This run uses the IHP SG13G2 PDK with a modified .lib file. The gates' delay, capacitance and power values were changed, so the results differ from those of the original IHP SG13G2. The other PDK files (.lef, .gds, wire RC) are unchanged.

## config.mk

```make
export PLATFORM = ihp-sg13g2
export DESIGN_NAME = tlv2548_seq
export DESIGN_NICKNAME = d
export VERILOG_FILES = /design/src/rtl/tlv2548_pkg.sv /design/src/rtl/tlv2548_ch_pick.sv /design/src/rtl/tlv2548_seq.sv
export SDC_FILE = /design/constraint.sdc
export NUM_CORES = 1
export LEC_CHECK = 0
export ABC_CLOCK_PERIOD_IN_PS = 3240
export BUFFER_PORTS_ARGS = -buffer_cell sg13g2_buf_2
export CAP_MARGIN = 20
export CORE_ASPECT_RATIO = 0.75
export CORE_MARGIN = 25
export CORE_UTILIZATION = 45
export CTS_CLUSTER_SIZE = 8
export DETAILED_ROUTE_END_ITERATION = 10
export LIB_FILES = /design/modified/sg13g2_stdcell_typ_1p20V_25C.lib
export PLACE_DENSITY = 0.68
export RECOVER_POWER = 50
export SYNTH_ARGS = -nofsm -noshare
export SYNTH_HDL_FRONTEND = slang
export SYNTH_SLANG_ARGS = --single-unit
```

## constraint.sdc

```tcl
create_clock -name i_clk -period 3.24 [get_ports i_clk]
set_input_delay 0.972 -clock i_clk [delete_from_list [all_inputs] [get_ports i_clk]]
set_output_delay 0.972 -clock i_clk [all_outputs]
set_load 0.02 [all_outputs]
```

## src/rtl/tlv2548_pkg.sv

```systemverilog
// Shared definitions for the TLV2548 scan sequencer: opcodes, FSM states,
// result width and small command helpers.
package tlv2548_pkg;

  localparam int RES_W  = 12;
  localparam int NUM_CH = 8;

  // Upper nibble of the 16-bit command word. Select-channel uses bit 15 = 0
  // and carries the channel number in bits 14:12.
  localparam logic [3:0] CMD_SEL     = 4'b0000;
  localparam logic [3:0] CMD_CFR_WR  = 4'hA;
  localparam logic [3:0] CMD_CFR_RD  = 4'h9;
  localparam logic [3:0] CMD_FIFO_RD = 4'hE;
  localparam logic [3:0] CMD_HW_DEF  = 4'hF;

  typedef enum logic [2:0] {
    CFG_SEND, CFG_WAIT, GAP, IDLE, CH_SEND, CH_WAIT, FLUSH_SEND, FLUSH_WAIT
  } state_e;

  // Lowest enabled channel; 0 when the mask is empty.
  function automatic logic [2:0] first_ch(input logic [NUM_CH-1:0] mask);
    first_ch = 3'd0;
    for (int i = NUM_CH - 1; i >= 0; i--)
      if (mask[i]) first_ch = 3'(i);
  endfunction

  // Select-channel frame for channel ch.
  function automatic logic [15:0] sel_cmd(input logic [2:0] ch);
    sel_cmd = {CMD_SEL[3], ch, 12'h000};
  endfunction

endpackage

```

## src/rtl/tlv2548_ch_pick.sv

```systemverilog
// Next-enabled-channel priority encoder: finds the lowest enabled channel
// strictly above cur_i. last_o flags that no such channel exists.
module tlv2548_ch_pick
  import tlv2548_pkg::*;
(
  input  logic [NUM_CH-1:0] mask_i,
  input  logic [2:0]        cur_i,
  output logic [2:0]        nxt_o,
  output logic              last_o
);

  // Scan from the top down so the lowest qualifying channel wins.
  always_comb begin
    nxt_o  = cur_i;
    last_o = 1'b1;
    for (int i = NUM_CH - 1; i >= 0; i--) begin
      if (mask_i[i] && (3'(i) > cur_i)) begin
        nxt_o  = 3'(i);
        last_o = 1'b0;
      end
    end
  end

endmodule

```

## src/rtl/tlv2548_seq.sv

```systemverilog
// TLV2548 scan sequencer: writes the CFR after reset, then on request walks
// the enabled channels, re-aligning the one-frame-late ADC results to their
// channel numbers.
module tlv2548_seq
  import tlv2548_pkg::*;
#(
  parameter logic [11:0]       P_CFR     = 12'h0C0,
  parameter logic [NUM_CH-1:0] P_CH_MASK = 8'hFF,
  parameter int                P_GAP     = 4,
  parameter int                P_TIMEOUT = 4096
) (
  input  logic             i_clk,
  input  logic             i_rst,
  input  logic             i_start,
  input  logic             i_continuous,
  output logic [15:0]      o_tx_data,
  output logic             o_tx_en,
  input  logic             i_tx_ready,
  input  logic [RES_W-1:0] i_rx_data,
  input  logic             i_rx_valid,
  output logic [RES_W-1:0] o_data,
  output logic [2:0]       o_ch,
  output logic             o_valid,
  output logic             o_busy,
  output logic             o_cfg_done,
  output logic             o_err
);

  localparam int              CW       = $clog2(P_TIMEOUT + P_GAP + 1) + 1;
  localparam logic [CW-1:0]   TMO_LAST = CW'(P_TIMEOUT - 1);
  localparam logic [CW-1:0]   GAP_LAST = CW'(P_GAP - 1);
  localparam logic [2:0]      FIRST_CH = first_ch(P_CH_MASK);

  state_e           state_q, gap_nxt_q;
  logic [CW-1:0]    cnt_q;        // timeout counter in *_WAIT, gap counter in GAP
  logic [2:0]       cur_ch_q;     // channel of the frame being sent / in flight
  logic [2:0]       prev_ch_q;    // channel whose result the next rx carries
  logic             first_q;      // next CH result is the stale one to discard
  logic [15:0]      tx_data_q;
  logic             tx_en_q, valid_q, busy_q, cfg_done_q, err_q;
  logic [RES_W-1:0] data_q;
  logic [2:0]       ch_q;
  logic [2:0]       pick_nxt;
  logic             pick_last, tmo;

  tlv2548_ch_pick u_pick (
    .mask_i (P_CH_MASK),
    .cur_i  (cur_ch_q),
    .nxt_o  (pick_nxt),
    .last_o (pick_last)
  );

  assign tmo = (cnt_q == TMO_LAST);

  // Sequencer FSM with registered outputs; GAP always sits between frames
  // and gap_nxt_q remembers where to go once it expires.
  always_ff @(posedge i_clk or posedge i_rst) begin
    if (i_rst) begin
      state_q    <= CFG_SEND;
      gap_nxt_q  <= IDLE;
      cnt_q      <= '0;
      cur_ch_q   <= FIRST_CH;
      prev_ch_q  <= FIRST_CH;
      first_q    <= 1'b1;
      tx_data_q  <= '0;
      tx_en_q    <= 1'b0;
      data_q     <= '0;
      ch_q       <= '0;
      valid_q    <= 1'b0;
      busy_q     <= 1'b0;
      cfg_done_q <= 1'b0;
      err_q      <= 1'b0;
    end else begin
      tx_en_q <= 1'b0;
      valid_q <= 1'b0;
      case (state_q)
        CFG_SEND: begin
          busy_q <= 1'b1;
          if (i_tx_ready) begin
            tx_en_q   <= 1'b1;
            tx_data_q <= {CMD_CFR_WR, P_CFR};
            cnt_q     <= '0;
            state_q   <= CFG_WAIT;
          end
        end
        CFG_WAIT: begin
          if (i_rx_valid) begin
            cfg_done_q <= 1'b1;
            gap_nxt_q  <= IDLE;
            cnt_q      <= '0;
            state_q    <= GAP;
          end else if (tmo) begin
            err_q     <= 1'b1;
            gap_nxt_q <= CFG_SEND;   // retry the configuration write
            cnt_q     <= '0;
            state_q   <= GAP;
          end else begin
            cnt_q <= cnt_q + 1'b1;
          end
        end
        GAP: begin
          if (cnt_q == GAP_LAST) begin
            cnt_q   <= '0;
            state_q <= gap_nxt_q;
            if (gap_nxt_q == IDLE) busy_q <= 1'b0;
          end else begin
            cnt_q <= cnt_q + 1'b1;
          end
        end
        IDLE: begin
          if (i_start && (P_CH_MASK != '0)) begin
            err_q    <= 1'b0;
            busy_q   <= 1'b1;
            cur_ch_q <= FIRST_CH;
            first_q  <= 1'b1;
            state_q  <= CH_SEND;
          end
        end
        CH_SEND: begin
          if (i_tx_ready) begin
            tx_en_q   <= 1'b1;
            tx_data_q <= sel_cmd(cur_ch_q);
            cnt_q     <= '0;
            state_q   <= CH_WAIT;
          end
        end
        CH_WAIT: begin
          if (i_rx_valid) begin
            if (!first_q) begin
              valid_q <= 1'b1;
              data_q  <= i_rx_data;
              ch_q    <= prev_ch_q;
            end
            first_q   <= 1'b0;
            prev_ch_q <= cur_ch_q;
            if (pick_last) begin
              gap_nxt_q <= FLUSH_SEND;
            end else begin
              cur_ch_q  <= pick_nxt;
              gap_nxt_q <= CH_SEND;
            end
            cnt_q   <= '0;
            state_q <= GAP;
          end else if (tmo) begin
            err_q     <= 1'b1;
            gap_nxt_q <= IDLE;
            cnt_q     <= '0;
            state_q   <= GAP;
          end else begin
            cnt_q <= cnt_q + 1'b1;
          end
        end
        FLUSH_SEND: begin
          // Dummy select only clocks out the last channel's result.
          if (i_tx_ready) begin
            tx_en_q   <= 1'b1;
            tx_data_q <= sel_cmd(FIRST_CH);
            cnt_q     <= '0;
            state_q   <= FLUSH_WAIT;
          end
        end
        FLUSH_WAIT: begin
          if (i_rx_valid) begin
            valid_q <= 1'b1;
            data_q  <= i_rx_data;
            ch_q    <= prev_ch_q;
            if (i_continuous) begin
              cur_ch_q  <= FIRST_CH;
              first_q   <= 1'b1;
              gap_nxt_q <= CH_SEND;
            end else begin
              gap_nxt_q <= IDLE;
            end
            cnt_q   <= '0;
            state_q <= GAP;
          end else if (tmo) begin
            err_q     <= 1'b1;
            gap_nxt_q <= IDLE;
            cnt_q     <= '0;
            state_q   <= GAP;
          end else begin
            cnt_q <= cnt_q + 1'b1;
          end
        end
        default: state_q <= IDLE;
      endcase
    end
  end

  assign o_tx_data  = tx_data_q;
  assign o_tx_en    = tx_en_q;
  assign o_data     = data_q;
  assign o_ch       = ch_q;
  assign o_valid    = valid_q;
  assign o_busy     = busy_q;
  assign o_cfg_done = cfg_done_q;
  assign o_err      = err_q;

endmodule

```

## ihp-sg13g2_excerpts/config.mk

```make
# Some lines of ihp-sg13g2/config.mk
# A value set with ?= is a default, which the design's own settings replace.
export DONT_USE_CELLS += \
sg13g2_lgcp_1 \
sg13g2_sighold \
sg13g2_slgcp_1 \
sg13g2_dfrbp_2
export IO_PLACER_V ?= Metal2
export IO_PLACER_H ?= Metal3
export CORE_MARGIN ?= 17.5
export PLACE_DENSITY ?= 0.65
export MIN_ROUTING_LAYER    ?= Metal2
export MAX_ROUTING_LAYER    ?= Metal5
```

## ihp-sg13g2_excerpts/tech.lef

```lef
# Some lines of ihp-sg13g2/lef/sg13g2_tech.lef
LAYER Metal2
  TYPE ROUTING ;
  DIRECTION VERTICAL ;
  PITCH 0.48 ;
  WIDTH 0.20 ;
END Metal2
LAYER Metal3
  TYPE ROUTING ;
  DIRECTION HORIZONTAL ;
  PITCH 0.42 ;
  WIDTH 0.20 ;
END Metal3
LAYER Metal4
  TYPE ROUTING ;
  DIRECTION VERTICAL ;
  PITCH 0.48 ;
  WIDTH 0.20 ;
END Metal4
LAYER Metal5
  TYPE ROUTING ;
  DIRECTION HORIZONTAL ;
  PITCH 0.42 ;
  WIDTH 0.20 ;
END Metal5
# Some lines of ihp-sg13g2/lef/sg13g2_stdcell.lef
SITE CoreSite
  CLASS CORE ;
  SIZE 0.48 BY 3.78 ;
END CoreSite
```

## ihp-sg13g2_excerpts/setRC.tcl

```tcl
# Some lines of ihp-sg13g2/setRC.tcl
# kohm/um and pF/um, for estimates until the routed wires are extracted.
set_layer_rc -layer Metal2 -resistance 2.53519E-03 -capacitance 1.69121E-04
set_layer_rc -layer Metal3 -resistance 1.54329E-03 -capacitance 1.82832E-04
set_layer_rc -layer Metal4 -resistance 6.31424E-04 -capacitance 1.66454E-04
set_layer_rc -layer Metal5 -resistance 6.84051E-04 -capacitance 8.57431E-05
set_wire_rc -signal -resistance 2.07259E-03 -capacitance 1.73072E-04
set_wire_rc -clock -resistance 2.48603E-03 -capacitance 1.44812E-04
```

## ihp-sg13g2_excerpts/modified/cells.lib

```liberty
/* modified .lib: these are not the original PDK's values */
/* An excerpt, not the whole library; the values are the modified ones that the flow read. It holds,
   for a selection of cell families, the type with the most instances after synthesis (run 1). Some
   cells of the worst setup path after synthesis (run 1) are included. Some of that path's arcs have
   their delay table, with only the index points near the path's slews and loads. Of an arc's
   conditions, only those that set its delay on the path are kept. The other tables are samples, cut
   to their first index points. Other cells, attributes and tables are omitted. */
/* /design/modified/sg13g2_stdcell_typ_1p20V_25C.lib (modified) */
library (sg13g2_stdcell_typ_1p20V_25C) {
  delay_model : table_lookup;
  capacitive_load_unit (1,pf);
  leakage_power_unit : "1pW";
  time_unit : "1ns";
  voltage_unit : "1V";
  input_threshold_pct_fall : 50;
  input_threshold_pct_rise : 50;
  nom_voltage : 1.2;
  output_threshold_pct_fall : 50;
  output_threshold_pct_rise : 50;
  slew_lower_threshold_pct_fall : 20;
  slew_lower_threshold_pct_rise : 20;
  slew_upper_threshold_pct_fall : 80;
  slew_upper_threshold_pct_rise : 80;
  power_lut_template (POWER_7x7ds1) {
    variable_1 : input_transition_time;
    variable_2 : total_output_net_capacitance;
  }
  lu_table_template (TIMING_DELAY_7x7ds1) {
    variable_1 : input_net_transition;
    variable_2 : total_output_net_capacitance;
  }
  power_lut_template (passive_POWER_7x1ds1) {
    variable_1 : input_transition_time;
  }
  cell (sg13g2_a21oi_1) {
    area : 9.072;
    cell_leakage_power : 46.9356;
    pin (Y) {
      direction : "output";
      function : "!((A1*A2)+B1)";
      timing () {
        related_pin : "A1";
        timing_sense : negative_unate;
        timing_type : combinational;
        cell_rise (TIMING_DELAY_7x7ds1) {
          index_1 ("0.0186, 0.0966");
          index_2 ("0.001, 0.0234");
          values ( \
            "0.0394046, 0.150111", \
            "0.0610242, 0.177376" \
          );
        }
      }
    }
    pin (A1) {
      direction : "input";
      capacitance : 0.00220016;
    }
    pin (A2) {
      direction : "input";
      capacitance : 0.00222613;
    }
    pin (B1) {
      direction : "input";
      capacitance : 0.00210115;
    }
  }
  cell (sg13g2_and4_1) {
    area : 14.5152;
    cell_leakage_power : 92.6645;
    pin (X) {
      direction : "output";
      function : "(A*B*C*D)";
      timing () {
        related_pin : "A";
        timing_sense : positive_unate;
        timing_type : combinational;
        cell_rise (TIMING_DELAY_7x7ds1) {
          index_1 ("0.0186, 0.0966, 0.174");
          index_2 ("0.001, 0.0234");
          values ( \
            "0.0694076, 0.119956", \
            "0.0877546, 0.138722", \
            "0.102739, 0.154266" \
          );
        }
      }
    }
    pin (A) {
      direction : "input";
      capacitance : 0.00172993;
    }
    pin (B) {
      direction : "input";
      capacitance : 0.00182193;
    }
    pin (C) {
      direction : "input";
      capacitance : 0.00181857;
    }
    pin (D) {
      direction : "input";
      capacitance : 0.00182438;
    }
  }
  cell (sg13g2_buf_1) {
    area : 7.2576;
    cell_leakage_power : 65.087;
    pin (X) {
      direction : "output";
      function : "A";
    }
    pin (A) {
      direction : "input";
      capacitance : 0.00192388;
    }
  }
  cell (sg13g2_buf_2) {
    area : 9.072;
    pin (X) {
      direction : "output";
      function : "A";
      timing () {
        related_pin : "A";
        timing_sense : positive_unate;
        timing_type : combinational;
        cell_rise (TIMING_DELAY_7x7ds1) {
          index_1 ("0.0186, 0.0966, 0.174");
          index_2 ("0.001, 0.0468");
          values ( \
            "0.0414905, 0.0933895", \
            "0.0691962, 0.121895", \
            "0.0871224, 0.140917" \
          );
        }
      }
    }
    pin (A) {
      direction : "input";
      capacitance : 0.00222637;
    }
  }
  cell (sg13g2_dfrbpq_1) {
    area : 48.9888;
    cell_leakage_power : 311.415;
    pin (Q) {
      direction : "output";
      function : "IQ";
      timing () {
        related_pin : "CLK";
        timing_sense : non_unate;
        timing_type : rising_edge;
        cell_rise (TIMING_DELAY_7x7ds1) {
          index_1 ("0.0186, 0.0966, 0.174");
          index_2 ("0.001, 0.0234, 0.039");
          values ( \
            "0.103166, 0.146227, 0.174816", \
            "0.127963, 0.171403, 0.200068", \
            "0.144904, 0.188265, 0.216923" \
          );
        }
      }
    }
    pin (CLK) {
      direction : "input";
      capacitance : 0.00265889;
      internal_power () {
        rise_power (passive_POWER_7x1ds1) {
          index_1 ("0.0186, 0.0966");
          values ( \
            "0.00850604, 0.00820859" \
          );
        }
      }
    }
    pin (D) {
      direction : "input";
      capacitance : 0.00136284;
    }
    pin (RESET_B) {
      direction : "input";
      capacitance : 0.00488319;
    }
    ff (IQ,IQN) {
      clear : "RESET_B'";
      clocked_on : "CLK";
      next_state : "D";
    }
  }
  cell (sg13g2_inv_1) {
    area : 5.4432;
    cell_leakage_power : 32.7617;
    pin (Y) {
      direction : "output";
      function : "!(A)";
      timing () {
        related_pin : "A";
        timing_sense : negative_unate;
        timing_type : combinational;
        cell_rise (TIMING_DELAY_7x7ds1) {
          index_1 ("0.0186, 0.0966, 0.174");
          index_2 ("0.001, 0.0234, 0.039");
          values ( \
            "0.0222099, 0.0916887, 0.138388", \
            "0.0430201, 0.137569, 0.186129", \
            "0.053416, 0.173912, 0.228136" \
          );
        }
      }
    }
    pin (A) {
      direction : "input";
      capacitance : 0.00229396;
    }
  }
  cell (sg13g2_mux2_1) {
    area : 18.144;
    cell_leakage_power : 189.681;
    pin (X) {
      direction : "output";
      function : "(!S*A0)+(S*A1)";
      timing () {
        related_pin : "S";
        timing_sense : negative_unate;
        timing_type : combinational;
        when : "(A0 * !A1)";
        cell_fall (TIMING_DELAY_7x7ds1) {
          index_1 ("0.0186, 0.0966");
          index_2 ("0.001, 0.0234");
          values ( \
            "0.103955, 0.153513", \
            "0.128994, 0.178498" \
          );
        }
      }
      internal_power () {
        related_pin : "S";
        rise_power (POWER_7x7ds1) {
          index_1 ("0.0186, 0.0966, 0.174");
          index_2 ("0.001, 0.0234, 0.039");
          values ( \
            "0.00717065, 0.00747132, 0.00749305", \
            "0.00709849, 0.00738392, 0.00743005", \
            "0.00707384, 0.00730334, 0.007352" \
          );
        }
      }
    }
    pin (A0) {
      direction : "input";
      capacitance : 0.0020298;
    }
    pin (A1) {
      direction : "input";
      capacitance : 0.00210577;
    }
    pin (S) {
      direction : "input";
      capacitance : 0.00368673;
    }
  }
  cell (sg13g2_nand2_1) {
    area : 7.2576;
    cell_leakage_power : 46.31;
    pin (Y) {
      direction : "output";
      function : "!(A*B)";
      timing () {
        related_pin : "A";
        timing_sense : negative_unate;
        timing_type : combinational;
        cell_fall (TIMING_DELAY_7x7ds1) {
          index_1 ("0.0186, 0.0966");
          index_2 ("0.001, 0.0234");
          values ( \
            "0.022612, 0.0931065", \
            "0.0396984, 0.124199" \
          );
        }
      }
    }
    pin (A) {
      direction : "input";
      capacitance : 0.00291479;
    }
    pin (B) {
      direction : "input";
      capacitance : 0.0030079;
    }
  }
  cell (sg13g2_nor2_1) {
    area : 7.2576;
    cell_leakage_power : 38.1448;
    pin (Y) {
      direction : "output";
      function : "!(A+B)";
      internal_power () {
        related_pin : "B";
        rise_power (POWER_7x7ds1) {
          index_1 ("0.0186, 0.0966");
          index_2 ("0.001, 0.0234");
          values ( \
            "0.00178203, 0.00211535", \
            "0.00171549, 0.00191327" \
          );
        }
      }
    }
    pin (A) {
      direction : "input";
      capacitance : 0.00212848;
    }
    pin (B) {
      direction : "input";
      capacitance : 0.00204334;
    }
  }
  cell (sg13g2_nor2_2) {
    area : 10.8864;
    pin (Y) {
      direction : "output";
      function : "!(A+B)";
      timing () {
        related_pin : "A";
        timing_sense : negative_unate;
        timing_type : combinational;
        cell_rise (TIMING_DELAY_7x7ds1) {
          index_1 ("0.0186, 0.0966");
          index_2 ("0.001, 0.0234, 0.039");
          values ( \
            "0.0303338, 0.0817763, 0.116701", \
            "0.0483006, 0.105411, 0.140949" \
          );
        }
      }
    }
    pin (A) {
      direction : "input";
      capacitance : 0.00406232;
    }
    pin (B) {
      direction : "input";
      capacitance : 0.00392302;
    }
  }
  cell (sg13g2_o21ai_1) {
    area : 9.072;
    cell_leakage_power : 46.8568;
    pin (Y) {
      direction : "output";
      function : "!((A1+A2)*B1)";
      timing () {
        related_pin : "A1";
        timing_sense : negative_unate;
        timing_type : combinational;
        cell_rise (TIMING_DELAY_7x7ds1) {
          index_1 ("0.0186, 0.0966, 0.174");
          index_2 ("0.001, 0.0234");
          values ( \
            "0.062831, 0.210209", \
            "0.0896274, 0.24067", \
            "0.107051, 0.266739" \
          );
        }
      }
    }
    pin (A1) {
      direction : "input";
      capacitance : 0.00236009;
    }
    pin (A2) {
      direction : "input";
      capacitance : 0.00233842;
    }
    pin (B1) {
      direction : "input";
      capacitance : 0.00224674;
    }
  }
  cell (sg13g2_or4_1) {
    area : 14.5152;
    cell_leakage_power : 73.2243;
    pin (X) {
      direction : "output";
      function : "(A+B+C+D)";
      timing () {
        related_pin : "A";
        timing_sense : positive_unate;
        timing_type : combinational;
        cell_rise (TIMING_DELAY_7x7ds1) {
          index_1 ("0.0186, 0.0966, 0.174");
          index_2 ("0.001, 0.0234");
          values ( \
            "0.051338, 0.104265", \
            "0.0840788, 0.13689", \
            "0.106703, 0.160453" \
          );
        }
      }
    }
    pin (A) {
      direction : "input";
      capacitance : 0.00191501;
    }
    pin (B) {
      direction : "input";
      capacitance : 0.00184789;
    }
    pin (C) {
      direction : "input";
      capacitance : 0.00182365;
    }
    pin (D) {
      direction : "input";
      capacitance : 0.00176289;
    }
  }
  cell (sg13g2_tielo) {
    area : 7.2576;
    cell_leakage_power : 27.767;
    pin (L_LO) {
      direction : "output";
      function : "0";
    }
  }
  cell (sg13g2_xnor2_1) {
    area : 14.5152;
    cell_leakage_power : 109.07;
    pin (Y) {
      direction : "output";
      function : "!(A^B)";
      timing () {
        related_pin : "A";
        timing_sense : non_unate;
        timing_type : combinational;
        cell_rise (TIMING_DELAY_7x7ds1) {
          index_1 ("0.0186, 0.0966");
          index_2 ("0.001, 0.0234, 0.039");
          values ( \
            "0.0353575, 0.12117, 0.179626", \
            "0.0532596, 0.142079, 0.200771" \
          );
        }
      }
    }
    pin (A) {
      direction : "input";
      capacitance : 0.00579044;
    }
    pin (B) {
      direction : "input";
      capacitance : 0.00524096;
    }
  }
}
```

(results with the modified .lib)
Use of the excerpt's cells after synthesis (run 1)
Cells by type
  dfrbpq_1: count 51, area of all instances 2498.4 um2
  nor2_1: count 27, area of all instances 196.0 um2
  mux2_1: count 23, area of all instances 417.3 um2
  nand2_1: count 23, area of all instances 166.9 um2
  o21ai_1: count 18, area of all instances 163.3 um2
  inv_1: count 18, area of all instances 98.0 um2
  buf_1: count 16, area of all instances 116.1 um2
  a21oi_1: count 15, area of all instances 136.1 um2
  xnor2_1: count 9, area of all instances 130.6 um2
  buf_2: count 4, area of all instances 36.3 um2
  or4_1: count 2, area of all instances 29.0 um2
  nor2_2: count 2, area of all instances 21.8 um2
  and4_1: count 1, area of all instances 14.5 um2
  tielo: count 1, area of all instances 7.3 um2
  other types (18): count 58, area of all instances 602.2 um2
  all cells: count 268, area of all instances 4633.8 um2

Slew, load and delay along the worst setup path after synthesis (run 1)
OpenSTA, ideal clock, no wires.
Launch
  path kind: input to register
  input arrival: 0.9720 ns
Arcs
  buf_2: timing arc A->X, transitions rise->rise, input transition 0.0000 ns, fanout 10, load 0.0237 pF, cell delay 0.0605 ns, arrival at the output 1.0325 ns
  nand2_1: timing arc A->Y, transitions rise->fall, input transition 0.0434 ns, fanout 6, load 0.0149 pF, cell delay 0.0745 ns, arrival at the output 1.1071 ns
  nor2_2: timing arc A->Y, transitions fall->rise, input transition 0.0728 ns, fanout 7, load 0.0246 pF, cell delay 0.1009 ns, arrival at the output 1.2080 ns
  buf_2: timing arc A->X, transitions rise->rise, input transition 0.0925 ns, fanout 10, load 0.0348 pF, cell delay 0.1066 ns, arrival at the output 1.3146 ns
  mux2_1: timing arc S->X, transitions rise->fall, input transition 0.0607 ns, fanout 1, load 0.0014 pF, cell delay 0.1183 ns, arrival at the output 1.4329 ns
End of the path
  data arrival time: 1.4329 ns
  data required time: 3.1615 ns
  slack: 1.7286 ns

(results with the modified .lib)
==> results of run 1 <==
## through the flow
step	instances	utilization (%)
6_report	332	53.6
5_1_grt	332	53.6
4_1_cts	332	54.2
3_5_place_dp	318	52.1
3_3_place_gp	318	52.1
2_1_floorplan	277	-
## flip-flops by register name, summed over array words and instances, names as in the netlist
register and flops:
o_err 1, cur_ch_q 3, o_tx_data 4, o_busy 1
o_data 12, o_cfg_done 1, cnt_q 14, first_q 1
o_valid 1, gap_nxt_q 3, prev_ch_q 3, state_q 3
o_ch 3, o_tx_en 1
## layout by cell type (no fill, tap or decap), types with 11 or more instances in the layout
cell type	n
dfrbpq_1	51
buf_1	44
nor2_1	28
nand2_1	23
mux2_1	23
buf_2	19
o21ai_1	18
inv_1	18
a21oi_1	15
buf_4	14
nor3_1	12
nand2b_1	11
## per-layer routing
layer   GRT usage, %  up-vias  wire length (µm)
Metal1             -     1045                 -
Metal2          10.9      914              4020
Metal3          9.51        6              4480
Metal4             0        0                27
Metal5             0        -                 0
## worst max-delay path by stage
stage	start	to	slack [ps]	cells past startpoint
detailed placement	i_rst	cnt_q[9]	1390	6
CTS	i_rst	cnt_q[9]	1560	6
global placement	i_rst	cnt_q[8]	1420	6
floorplan	i_rst	cnt_q[0]	1260	1
finish	i_rst	cnt_q[9]	1560	6
global route	i_rst	cnt_q[8]	1520	6
## cell families (layout without fill, tap and decap cells)
family / Yosys count / count (layout)
mux: 23 / 23
compound gates: 41 / 41
simple gates: 102 / 102
flops: 51 / 51
other cells: 1 / 10
xor+xnor: 9 / 9
buf+inv: 41 / 96
## power by group through the flow
| stage | sequential, mW | combinational [mW] | clock (mW) |
|---|---|---|---|
| after floorplan | 1.01 | 0.337 | 0 |
| after global placement | 0.958 | 0.591 | 0 |
| after CTS | 0.955 | 0.604 | 0.285 |
| after global routing | 0.970 | 0.641 | 0.310 |
| after detailed placement | 0.962 | 0.598 | 0 |
| final | 0.953 | 0.574 | 0.281 |
## layout make-up
cell class	count	area [µm²]	area share, %
flip-flops and latches	51	2500	48.0
repair buffers	63	492	9.45
inverters	19	105	2.02
tie cells	10	72.6	1.40
clock buffers	14	203	3.91
multi-input cells	175	1830	35.2
==> run metrics, run 1 <==
mux cell area share after synthesis under 10%; fmax approximately 600 MHz; # DRC 0; WL/cell ~26 µm; Antenna Nets Post-Route 0; max-fanout violation count 0; # fillers between 500 and 600; cell count after synthesis around 270; r2r endpoint state_q[0]; CP Max Fanout 8; Initial Utilization a little under half; WP buf/inv 6; Min-Delay Path Class reg -> reg; worst-margin pin slew 213 ps; nets@finish 347; post-synthesis xor/xnor area fraction 2.82%; setup TNS 0 ps; Via density about 5.9; synth warn 1; critical path class in -> async; crit path launch type input port; First DRT Iteration DRCs ~120; Seq/Total Area, Yosys 53.9%; Leak approximately 150 nW; final slew viol count 0; Clock Tree Root buf_4; Die ar. about 23000 µm²; Yosys cell types 32; final worst-path setup slack about 1600 ps; cts repair resizes 0; Worst Skew roughly 6.3 ps; DRT Pass-1 Iters 4; dpl hpwl between 6000 and 7000 µm; #FFs+latches synth between 50 and 60; fin crit period between 1500 and 2000 ps; fraction of layout cells with a size suffix above 1 11.4%; dpl ws about 1400 ps; crit-path cells buf_2 -> inv_1 -> buf_1 -> buf_1 -> buf_1 -> buf_1; Internal Power roughly 1.3 mW; Post-Route WL 8520 µm; most frequent cell after synthesis dfrbpq_1; register share of total power between 50% and 60%; synthesized cell area 4630 µm²; Clock Path Buffers 2; worst r2r path cells 5; main combinational cell family by area after synthesis simple AND/OR/NAND/NOR gates; NetSw around 0.55 mW; VDD IR max 0.00415 V; run status completed; logic gate share of total power 31.7%; Critical R2R Launch cnt_q[8]; Clk Latency, worst-skew pair between 150 and 200 ps; # setup viols final 0; die span in y 138 µm; CP max stage cell buf_1; share of the synthesized area in the top cell type 53.9%; Hold-fix buffers, CTS 0; initial antenna violation count 0; CP Capture Type async pin; largest net degree at the start of global routing 9; Hold Path End o_cfg_done; critical path's most frequent cell buf_1; DP Area between 5000 and 6000 µm²; GP Congestion roughly 0.55; n_diodes 0; synthesis-to-finish area growth 12.3%; Synth top cells by count 51 x dfrbpq_1, 27 x nor2_1, 23 x mux2_1, 23 x nand2_1; Net Sw Frac a little under a third; DR vias approximately 2.0k; Fin Hold WS around 190 ps; data required time at the worst endpoint about 3300 ps; CTS tree done; gr usage total a little over 5%; delay-heaviest family, CP buffers and inverters; Synth area leader dfrbpq_1; port bufs 43; GRT overflow 0; core area a little under 10000 µm²; Final Total Pwr 1.81 mW; RSZ-0062 raised after global routing no; crit share post-route 51.8%; global-route wire length before repair around 13000 µm; setup bufs post-CTS 0; crit path DAT between 1500 and 2000 ps; # rows 22; prevailing post-synth register cell dfrbpq_1; Hold Startpoint o_cfg_done; Critical Path Max Stage Delay about 180 ps; simple-gate share of the synthesized area just under 20%; R2R setup slack between 2000 and 2500 ps; synth top area cells dfrbpq_1 54%, mux2_1 9.0%, nor2_1 4.2%; Tapcells 0; CTS H-tree lvls 3; WHS Path Cells 1; Cell Pwr Density between 300 and 400 nW/µm²; Final Hold Fails 0; Avg Cell Area, Syn about 17 µm²; die width 167 µm; Final Cell Area about 5200 µm²; Worst-path clk slew about 40 ps; Max-Cap Viols 0; Inserted Clock Buffers 9; clock share of power 15.6%; number of global-route vias before repair ~2.1k; slew margin rel. about nine tenths; CTS Sinks 51; I/O Pins 54; post-synthesis compound-gate area fraction roughly 8.5%
No activity file was read; power rests on OpenSTA's default activity.
==> run 2, diff against run 1 <==
--- a/config.mk
+++ b/config.mk
@@ -5,7 +5,7 @@
 export SDC_FILE = /design/constraint.sdc
 export NUM_CORES = 1
 export LEC_CHECK = 0
-export ABC_CLOCK_PERIOD_IN_PS = 3240
+export ABC_CLOCK_PERIOD_IN_PS = 1500
 export BUFFER_PORTS_ARGS = -buffer_cell sg13g2_buf_2
 export CAP_MARGIN = 20
 export CORE_ASPECT_RATIO = 0.75
@@ -14,7 +14,7 @@
 export CTS_CLUSTER_SIZE = 8
 export DETAILED_ROUTE_END_ITERATION = 10
 export LIB_FILES = /design/modified/sg13g2_stdcell_typ_1p20V_25C.lib
-export PLACE_DENSITY = 0.68
+export PLACE_DENSITY = 0.71
 export RECOVER_POWER = 50
 export SYNTH_ARGS = -nofsm -noshare
 export SYNTH_HDL_FRONTEND = slang
==> constraint.sdc (replaced) <==
create_clock -name i_clk -period 1.5 [get_ports i_clk]
set_input_delay 0.45 -clock i_clk [delete_from_list [all_inputs] [get_ports i_clk]]
set_output_delay 0.45 -clock i_clk [all_outputs]
set_load 0.02 [all_outputs]
(results with the modified .lib)
==> run metrics, run 2 (synthesized netlist as in run 1, its figures left out) <==
run status completed; NetSw around 1.2 mW; synthesis-to-finish area growth 12.3%; cts repair resizes 0; # setup viols final 0; core area slightly below 10000 µm²; max-fanout violation count 0; CTS tree done; Hold-fix buffers, CTS 0; nets@finish between 300 and 400; Clock Path Buffers 2; Initial Utilization 47.8%; DR vias approximately 2.0k; Leak approximately 150 nW; DRT Pass-1 Iters 4; commonest non-fill, non-tap cell in the layout dfrbpq_1; Max-Cap Viols 0; port bufs 43; Critical Path Max Stage Delay approximately 170 ps; Via density 5.90; worst r2r path cells 6; crit path launch type input port; final core utilization 53.7%; Clk Latency, worst-skew pair 160 ps; Post-Route WL about 8500 µm; CP Max Fanout 8; register share of total power between 50% and 60%; fraction of layout cells with a size suffix above 1 ~11%; Net Sw Frac between 30 and 40%; Worst-path clk slew ~40 ps; DP Area between 5000 and 6000 µm²; CP max stage cell buf_1; Internal Power 2.71 mW; crit path DAT about 1200 ps; critical path class in -> reg; global-route wire length before repair around 13000 µm; final worst-path setup slack 440 ps; WHS Path Cells 1; First DRT Iteration DRCs 70; setup bufs post-CTS 0; Fin Hold WS ~190 ps; R2R setup slack ~560 ps; CP Capture Type register; Final Hold Fails 0; logic gate share of total power approximately a third; CTS H-tree lvls 3; Antenna Nets Post-Route 0; slew margin rel. about nine tenths; Cell Pwr Density between 700 and 800 nW/µm²; fin crit period ~1100 ps; data required time at the worst endpoint approximately 1600 ps; critical path's most frequent cell buf_1; Clock Tree Root buf_4; # fillers 543; fmax ~940 MHz; number of global-route vias before repair about 2.1k; crit-path cells buf_1 -> nand2_1 -> nor2_1 -> buf_1 -> mux2_1; Hold Startpoint o_cfg_done; Finished Layout Cells 332; # rows 22; dpl hpwl about 6900 µm; # DRC 0; Final Cell Area 5210 µm²; GRT overflow 0; crit share post-route a little over two thirds; Worst Skew between 2 and 3 ps; r2r endpoint state_q[0]; Die ar. 23100 µm²; dpl ws ~370 ps; Min-Delay Path Class reg -> reg; CTS Sinks between 50 and 60; largest reg by FF count cnt_q; clock share of power 15.9%; Inserted Clock Buffers 9; commonest cells after routing, fill and taps aside 51 x dfrbpq_1, 44 x buf_1, 28 x nor2_1, 23 x nand2_1, 23 x mux2_1; setup TNS 0 ps; final slew viol count 0; GP Congestion ~0.53; WL/cell approximately 26 µm; Final Total Pwr just under 4 mW; Critical R2R Launch state_q[1]; Tapcells 0; die width between 150 and 200 µm; Cells after DPL 318; VDD IR max between 0.004 and 0.005 V; n_diodes 0; initial antenna violation count 0; I/O Pins 54; worst-margin pin slew 246 ps; gr usage total 5.05%; Hold Path End o_cfg_done; die span in y approximately 140 µm; largest net degree at the start of global routing 9; max reg flops 14; RSZ-0062 raised after global routing no
[run 2: changes by cell type in the layout (fill, tap and decap cells not counted)]
cell,before,now
nor2b_1,5,6
nor2b_2,1,0
nor3_1,12,11
nor3_2,0,1
[run 2: worst max path at each step]
stage	startpoint	to	slack (ps)	cells after the start
after floorplan	i_rst	cnt_q[0]	40	1
after global placement	i_rx_valid	o_data[6]	390	5
after detailed placement	i_rx_valid	o_data[0]	370	5
after CTS	i_rx_valid	o_data[0]	540	5
after global routing	i_rx_valid	o_data[4]	370	5
final	i_rx_valid	o_data[0]	440	5
[run 2: final cells by class]
class                           count  area, µm²  share of cell area [%]
Clock buffer                       14        203                    3.90
Inverter                           19        105                    2.02
Timing Repair Buffer               63        492                    9.45
Tie cell                           10       72.6                    1.39
Multi-Input combinational cell    175       1830                    35.2
Sequential cell                    51       2500                    48.0
[run 2: routing by layer]
metal / routed length [µm] / up-vias / global-route usage, %
Metal3: 4340 / 13 / 9.39
Metal2: 4060 / 889 / 10.9
Metal1: - / 1056 / -
Metal4: 63 / 0 / 0
Metal5: 0 / - / 0
[run 2: worst max-delay path, delay by kind of cell]
kind	cells	cell delay [ps]
buffers and inverters	2	260
muxes	1	150
and+or+nand+nor	2	280
[run 2: power by group through the flow]
stage                     Clock, mW  Combinational [mW]  Sequential (mW)
after CTS                     0.630                1.29             2.06
final                         0.618                1.22             2.05
after global placement            0                1.27             2.06
after floorplan                   0               0.728             2.17
after detailed placement          0                1.28             2.07
after global routing          0.684                1.36             2.10
==> run 3, diff against run 2 <==
--- a/config.mk
+++ b/config.mk
@@ -5,7 +5,8 @@
 export SDC_FILE = /design/constraint.sdc
 export NUM_CORES = 1
 export LEC_CHECK = 0
-export ABC_CLOCK_PERIOD_IN_PS = 1500
+export ABC_AREA = 1
+export ABC_CLOCK_PERIOD_IN_PS = 900
 export BUFFER_PORTS_ARGS = -buffer_cell sg13g2_buf_2
 export CAP_MARGIN = 20
 export CORE_ASPECT_RATIO = 0.75
==> constraint.sdc (replaced) <==
create_clock -name i_clk -period 0.9 [get_ports i_clk]
set_input_delay 0.27 -clock i_clk [delete_from_list [all_inputs] [get_ports i_clk]]
set_output_delay 0.27 -clock i_clk [all_outputs]
set_load 0.02 [all_outputs]
(results with the modified .lib)
==> run metrics, run 3 <==
run status completed; crit path DAT slightly below 900 ps; Worst Skew about 3.4 ps; dpl ws about 5.2 ps; crit share post-route 89.5%; initial antenna violation count 0; largest net degree at the start of global routing 9; WHS Path Cells 2; Hold Startpoint cnt_q[1]; number of global-route vias before repair between 2k and 2.5k; First DRT Iteration DRCs between 100 and 150; Post-Route WL 8490 µm; register share of total power between 50% and 60%; Leak ~150 nW; R2R setup slack between 90 and 100 ps; fin crit period ~800 ps; synth top area cells dfrbpq_1 53%, nor2_1 7.3%, nand2_1 6.0%; VDD IR max around 0.011 V; nets@finish 381; WL/cell around 23 µm; worst r2r path cells 6; global-route wire length before repair 13400 µm; final worst-path setup slack 94.7 ps; crit path launch type register; Metal4 WL approximately 170 µm; largest reg by FF count cnt_q; dpl hpwl between 6000 and 7000 µm; commonest cells after routing, fill and taps aside 51 x dfrbpq_1, 47 x nor2_1, 39 x nand2_1, 36 x inv_1, 32 x buf_2; Internal Power roughly 4.6 mW; fraction of layout cells with a size suffix above 1 between 10% and 20%; gr usage total slightly above 5%; # fillers between 500 and 600; most frequent cell after synthesis dfrbpq_1; Initial Utilization 48.1%; Clk Latency, worst-skew pair roughly 160 ps; commonest non-fill, non-tap cell in the layout dfrbpq_1; final slew viol count 0; Worst-path clk slew roughly 30 ps; Inserted Clock Buffers 9; #FFs+latches synth between 50 and 60; CP Capture Type register; fmax 1240 MHz; CTS tree done; r2r endpoint o_tx_data[12]; core area roughly 9700 µm²; Final Hold Fails 0; synth warn 1; routed length on Metal3 4160 µm; max reg flops 14; data required time at the worst endpoint approximately 980 ps; die width 168 µm; clock share of power around 15%; Yosys cell types 31; Clock Tree Root buf_4; Critical R2R Launch state_q[2]; max-fanout violation count 0; NetSw 2.08 mW; Cell Pwr Density 1270 nW/µm²; Hold Path End cnt_q[1]; cell count after synthesis 299; Die ar. ~23000 µm²; DRT Pass-1 Iters 4; DR vias 2049; Clock Path Buffers 2; logic gate share of total power 33.7%; CTS Sinks 51; Hold-fix buffers, CTS 0; Via density roughly 5.6; slew margin rel. between 90% and 100%; Final Total Pwr 6.71 mW; GRT overflow 0; Min-Delay Path Class reg -> reg; # DRC 0; CP Max Fanout 8; Seq/Total Area, Yosys 53.3%; Antenna Nets Post-Route 0; # rows 22; die span in y approximately 140 µm; share of the synthesized area in the top cell type 53.3%; setup TNS 0 ps; synthesis-to-finish area growth 12.9%; GP Congestion 0.543; synthesized cell area 4690 µm²; I/O Pins 54; setup bufs post-CTS 0; Synth top cells by count 51 x dfrbpq_1, 47 x nor2_1, 39 x nand2_1; Avg Cell Area, Syn 15.7 µm²; CTS H-tree lvls 3; critical path class reg -> reg; wire length on Metal2 between 4000 and 5000 µm; Synth area leader dfrbpq_1; # setup viols final 0; Net Sw Frac about 31%; n_diodes 0; RSZ-0062 raised after global routing no; Tapcells 0; worst-margin pin slew between 150 and 200 ps; prevailing post-synth register cell dfrbpq_1; Max-Cap Viols 0; port bufs 43
[run 3: changes by cell type after synthesis, moves of 4 or more]
cell | previous run | this run
nor2_1 | 27 | 47
inv_1 | 18 | 37
nand2_1 | 23 | 39
mux2_1 | 23 | 12
xnor2_1 | 9 | 0
nor2_2 | 2 | 10
nand2b_1 | 11 | 4
buf_1 | 16 | 12
[run 3: how the worst max path moves through the flow]
stage	from	to	cells past startpoint
floorplan	i_rst	cnt_q[0]	1
global placement	i_rx_valid	o_data[5]	5
detailed placement	i_rx_valid	o_data[5]	5
CTS	state_q[1]	o_data[11]	4
global route	state_q[2]	o_tx_data[12]	6
finish	state_q[2]	o_tx_data[12]	6
[run 3: timing repair]
| action | CTS | global route |
|---|---|---|
| endpoints found under the setup margin | 0 | 1 |
| endpoints found under the hold margin | 0 | 0 |
| resized for setup | 0 | 1 |
[run 3: logic make-up (layout without fill, tap and decap cells)]
kind of cell | after synthesis | count (layout) | synth area share (%)
AOI/OAI and AO/OA | 39 | 39 | 8.05
buffers and inverters | 56 | 114 | 8.59
DFF | 51 | 51 | 53.3
muxes | 12 | 12 | 4.64
other | 1 | 10 | 0.155
and+or+nand+nor | 140 | 140 | 25.3
[run 3: worst max-delay path: stages (launching register included)]
cell and delay, ps:
dfrbpq_1 190, nor2_2 60, buf_1 100, nor3_1 120, inv_2 80, nor4_1 100
a21o_1 80
[run 3: metrics by stage]
stage          hold slack (ps)  utilization (%)  instance area (µm²)  instances
3_5_place_dp               186             52.5                 5120        352
4_1_cts                    192             54.6                 5320        366
3_3_place_gp               189             52.5                 5120        352
5_1_grt                    200             54.4                 5290        366
2_1_floorplan              174                -                 4760        308
6_report                   188             54.4                 5290        366
[run 3: routing by layer]
layer	vias to the layer above	GRT usage [%]	part of all wire (%)
Metal5	-	0	0
Metal4	0	0	2.0
Metal3	40	8.84	49
Metal2	901	11.6	49
Metal1	1108	-	-
[run 3: final cells by class]
type,count,area (µm²),area share [%]
tie,10,72.6,1.37
clock buffer,14,203,3.84
multi-input combinational,191,1780,33.6
sequential,51,2500,47.2
inverter,40,247,4.66
timing repair buffer,60,494,9.32
[run 3: power groups by stage]
stage          Combinational, mW  Sequential [mW]  Clock [mW]
2_1_floorplan               1.42             3.61           0
3_3_place_gp                2.26             3.46           0
3_5_place_dp                2.31             3.47           0
4_1_cts                     2.32             3.45        1.04
5_1_grt                     2.54             3.51        1.13
6_report                    2.26             3.44        1.01
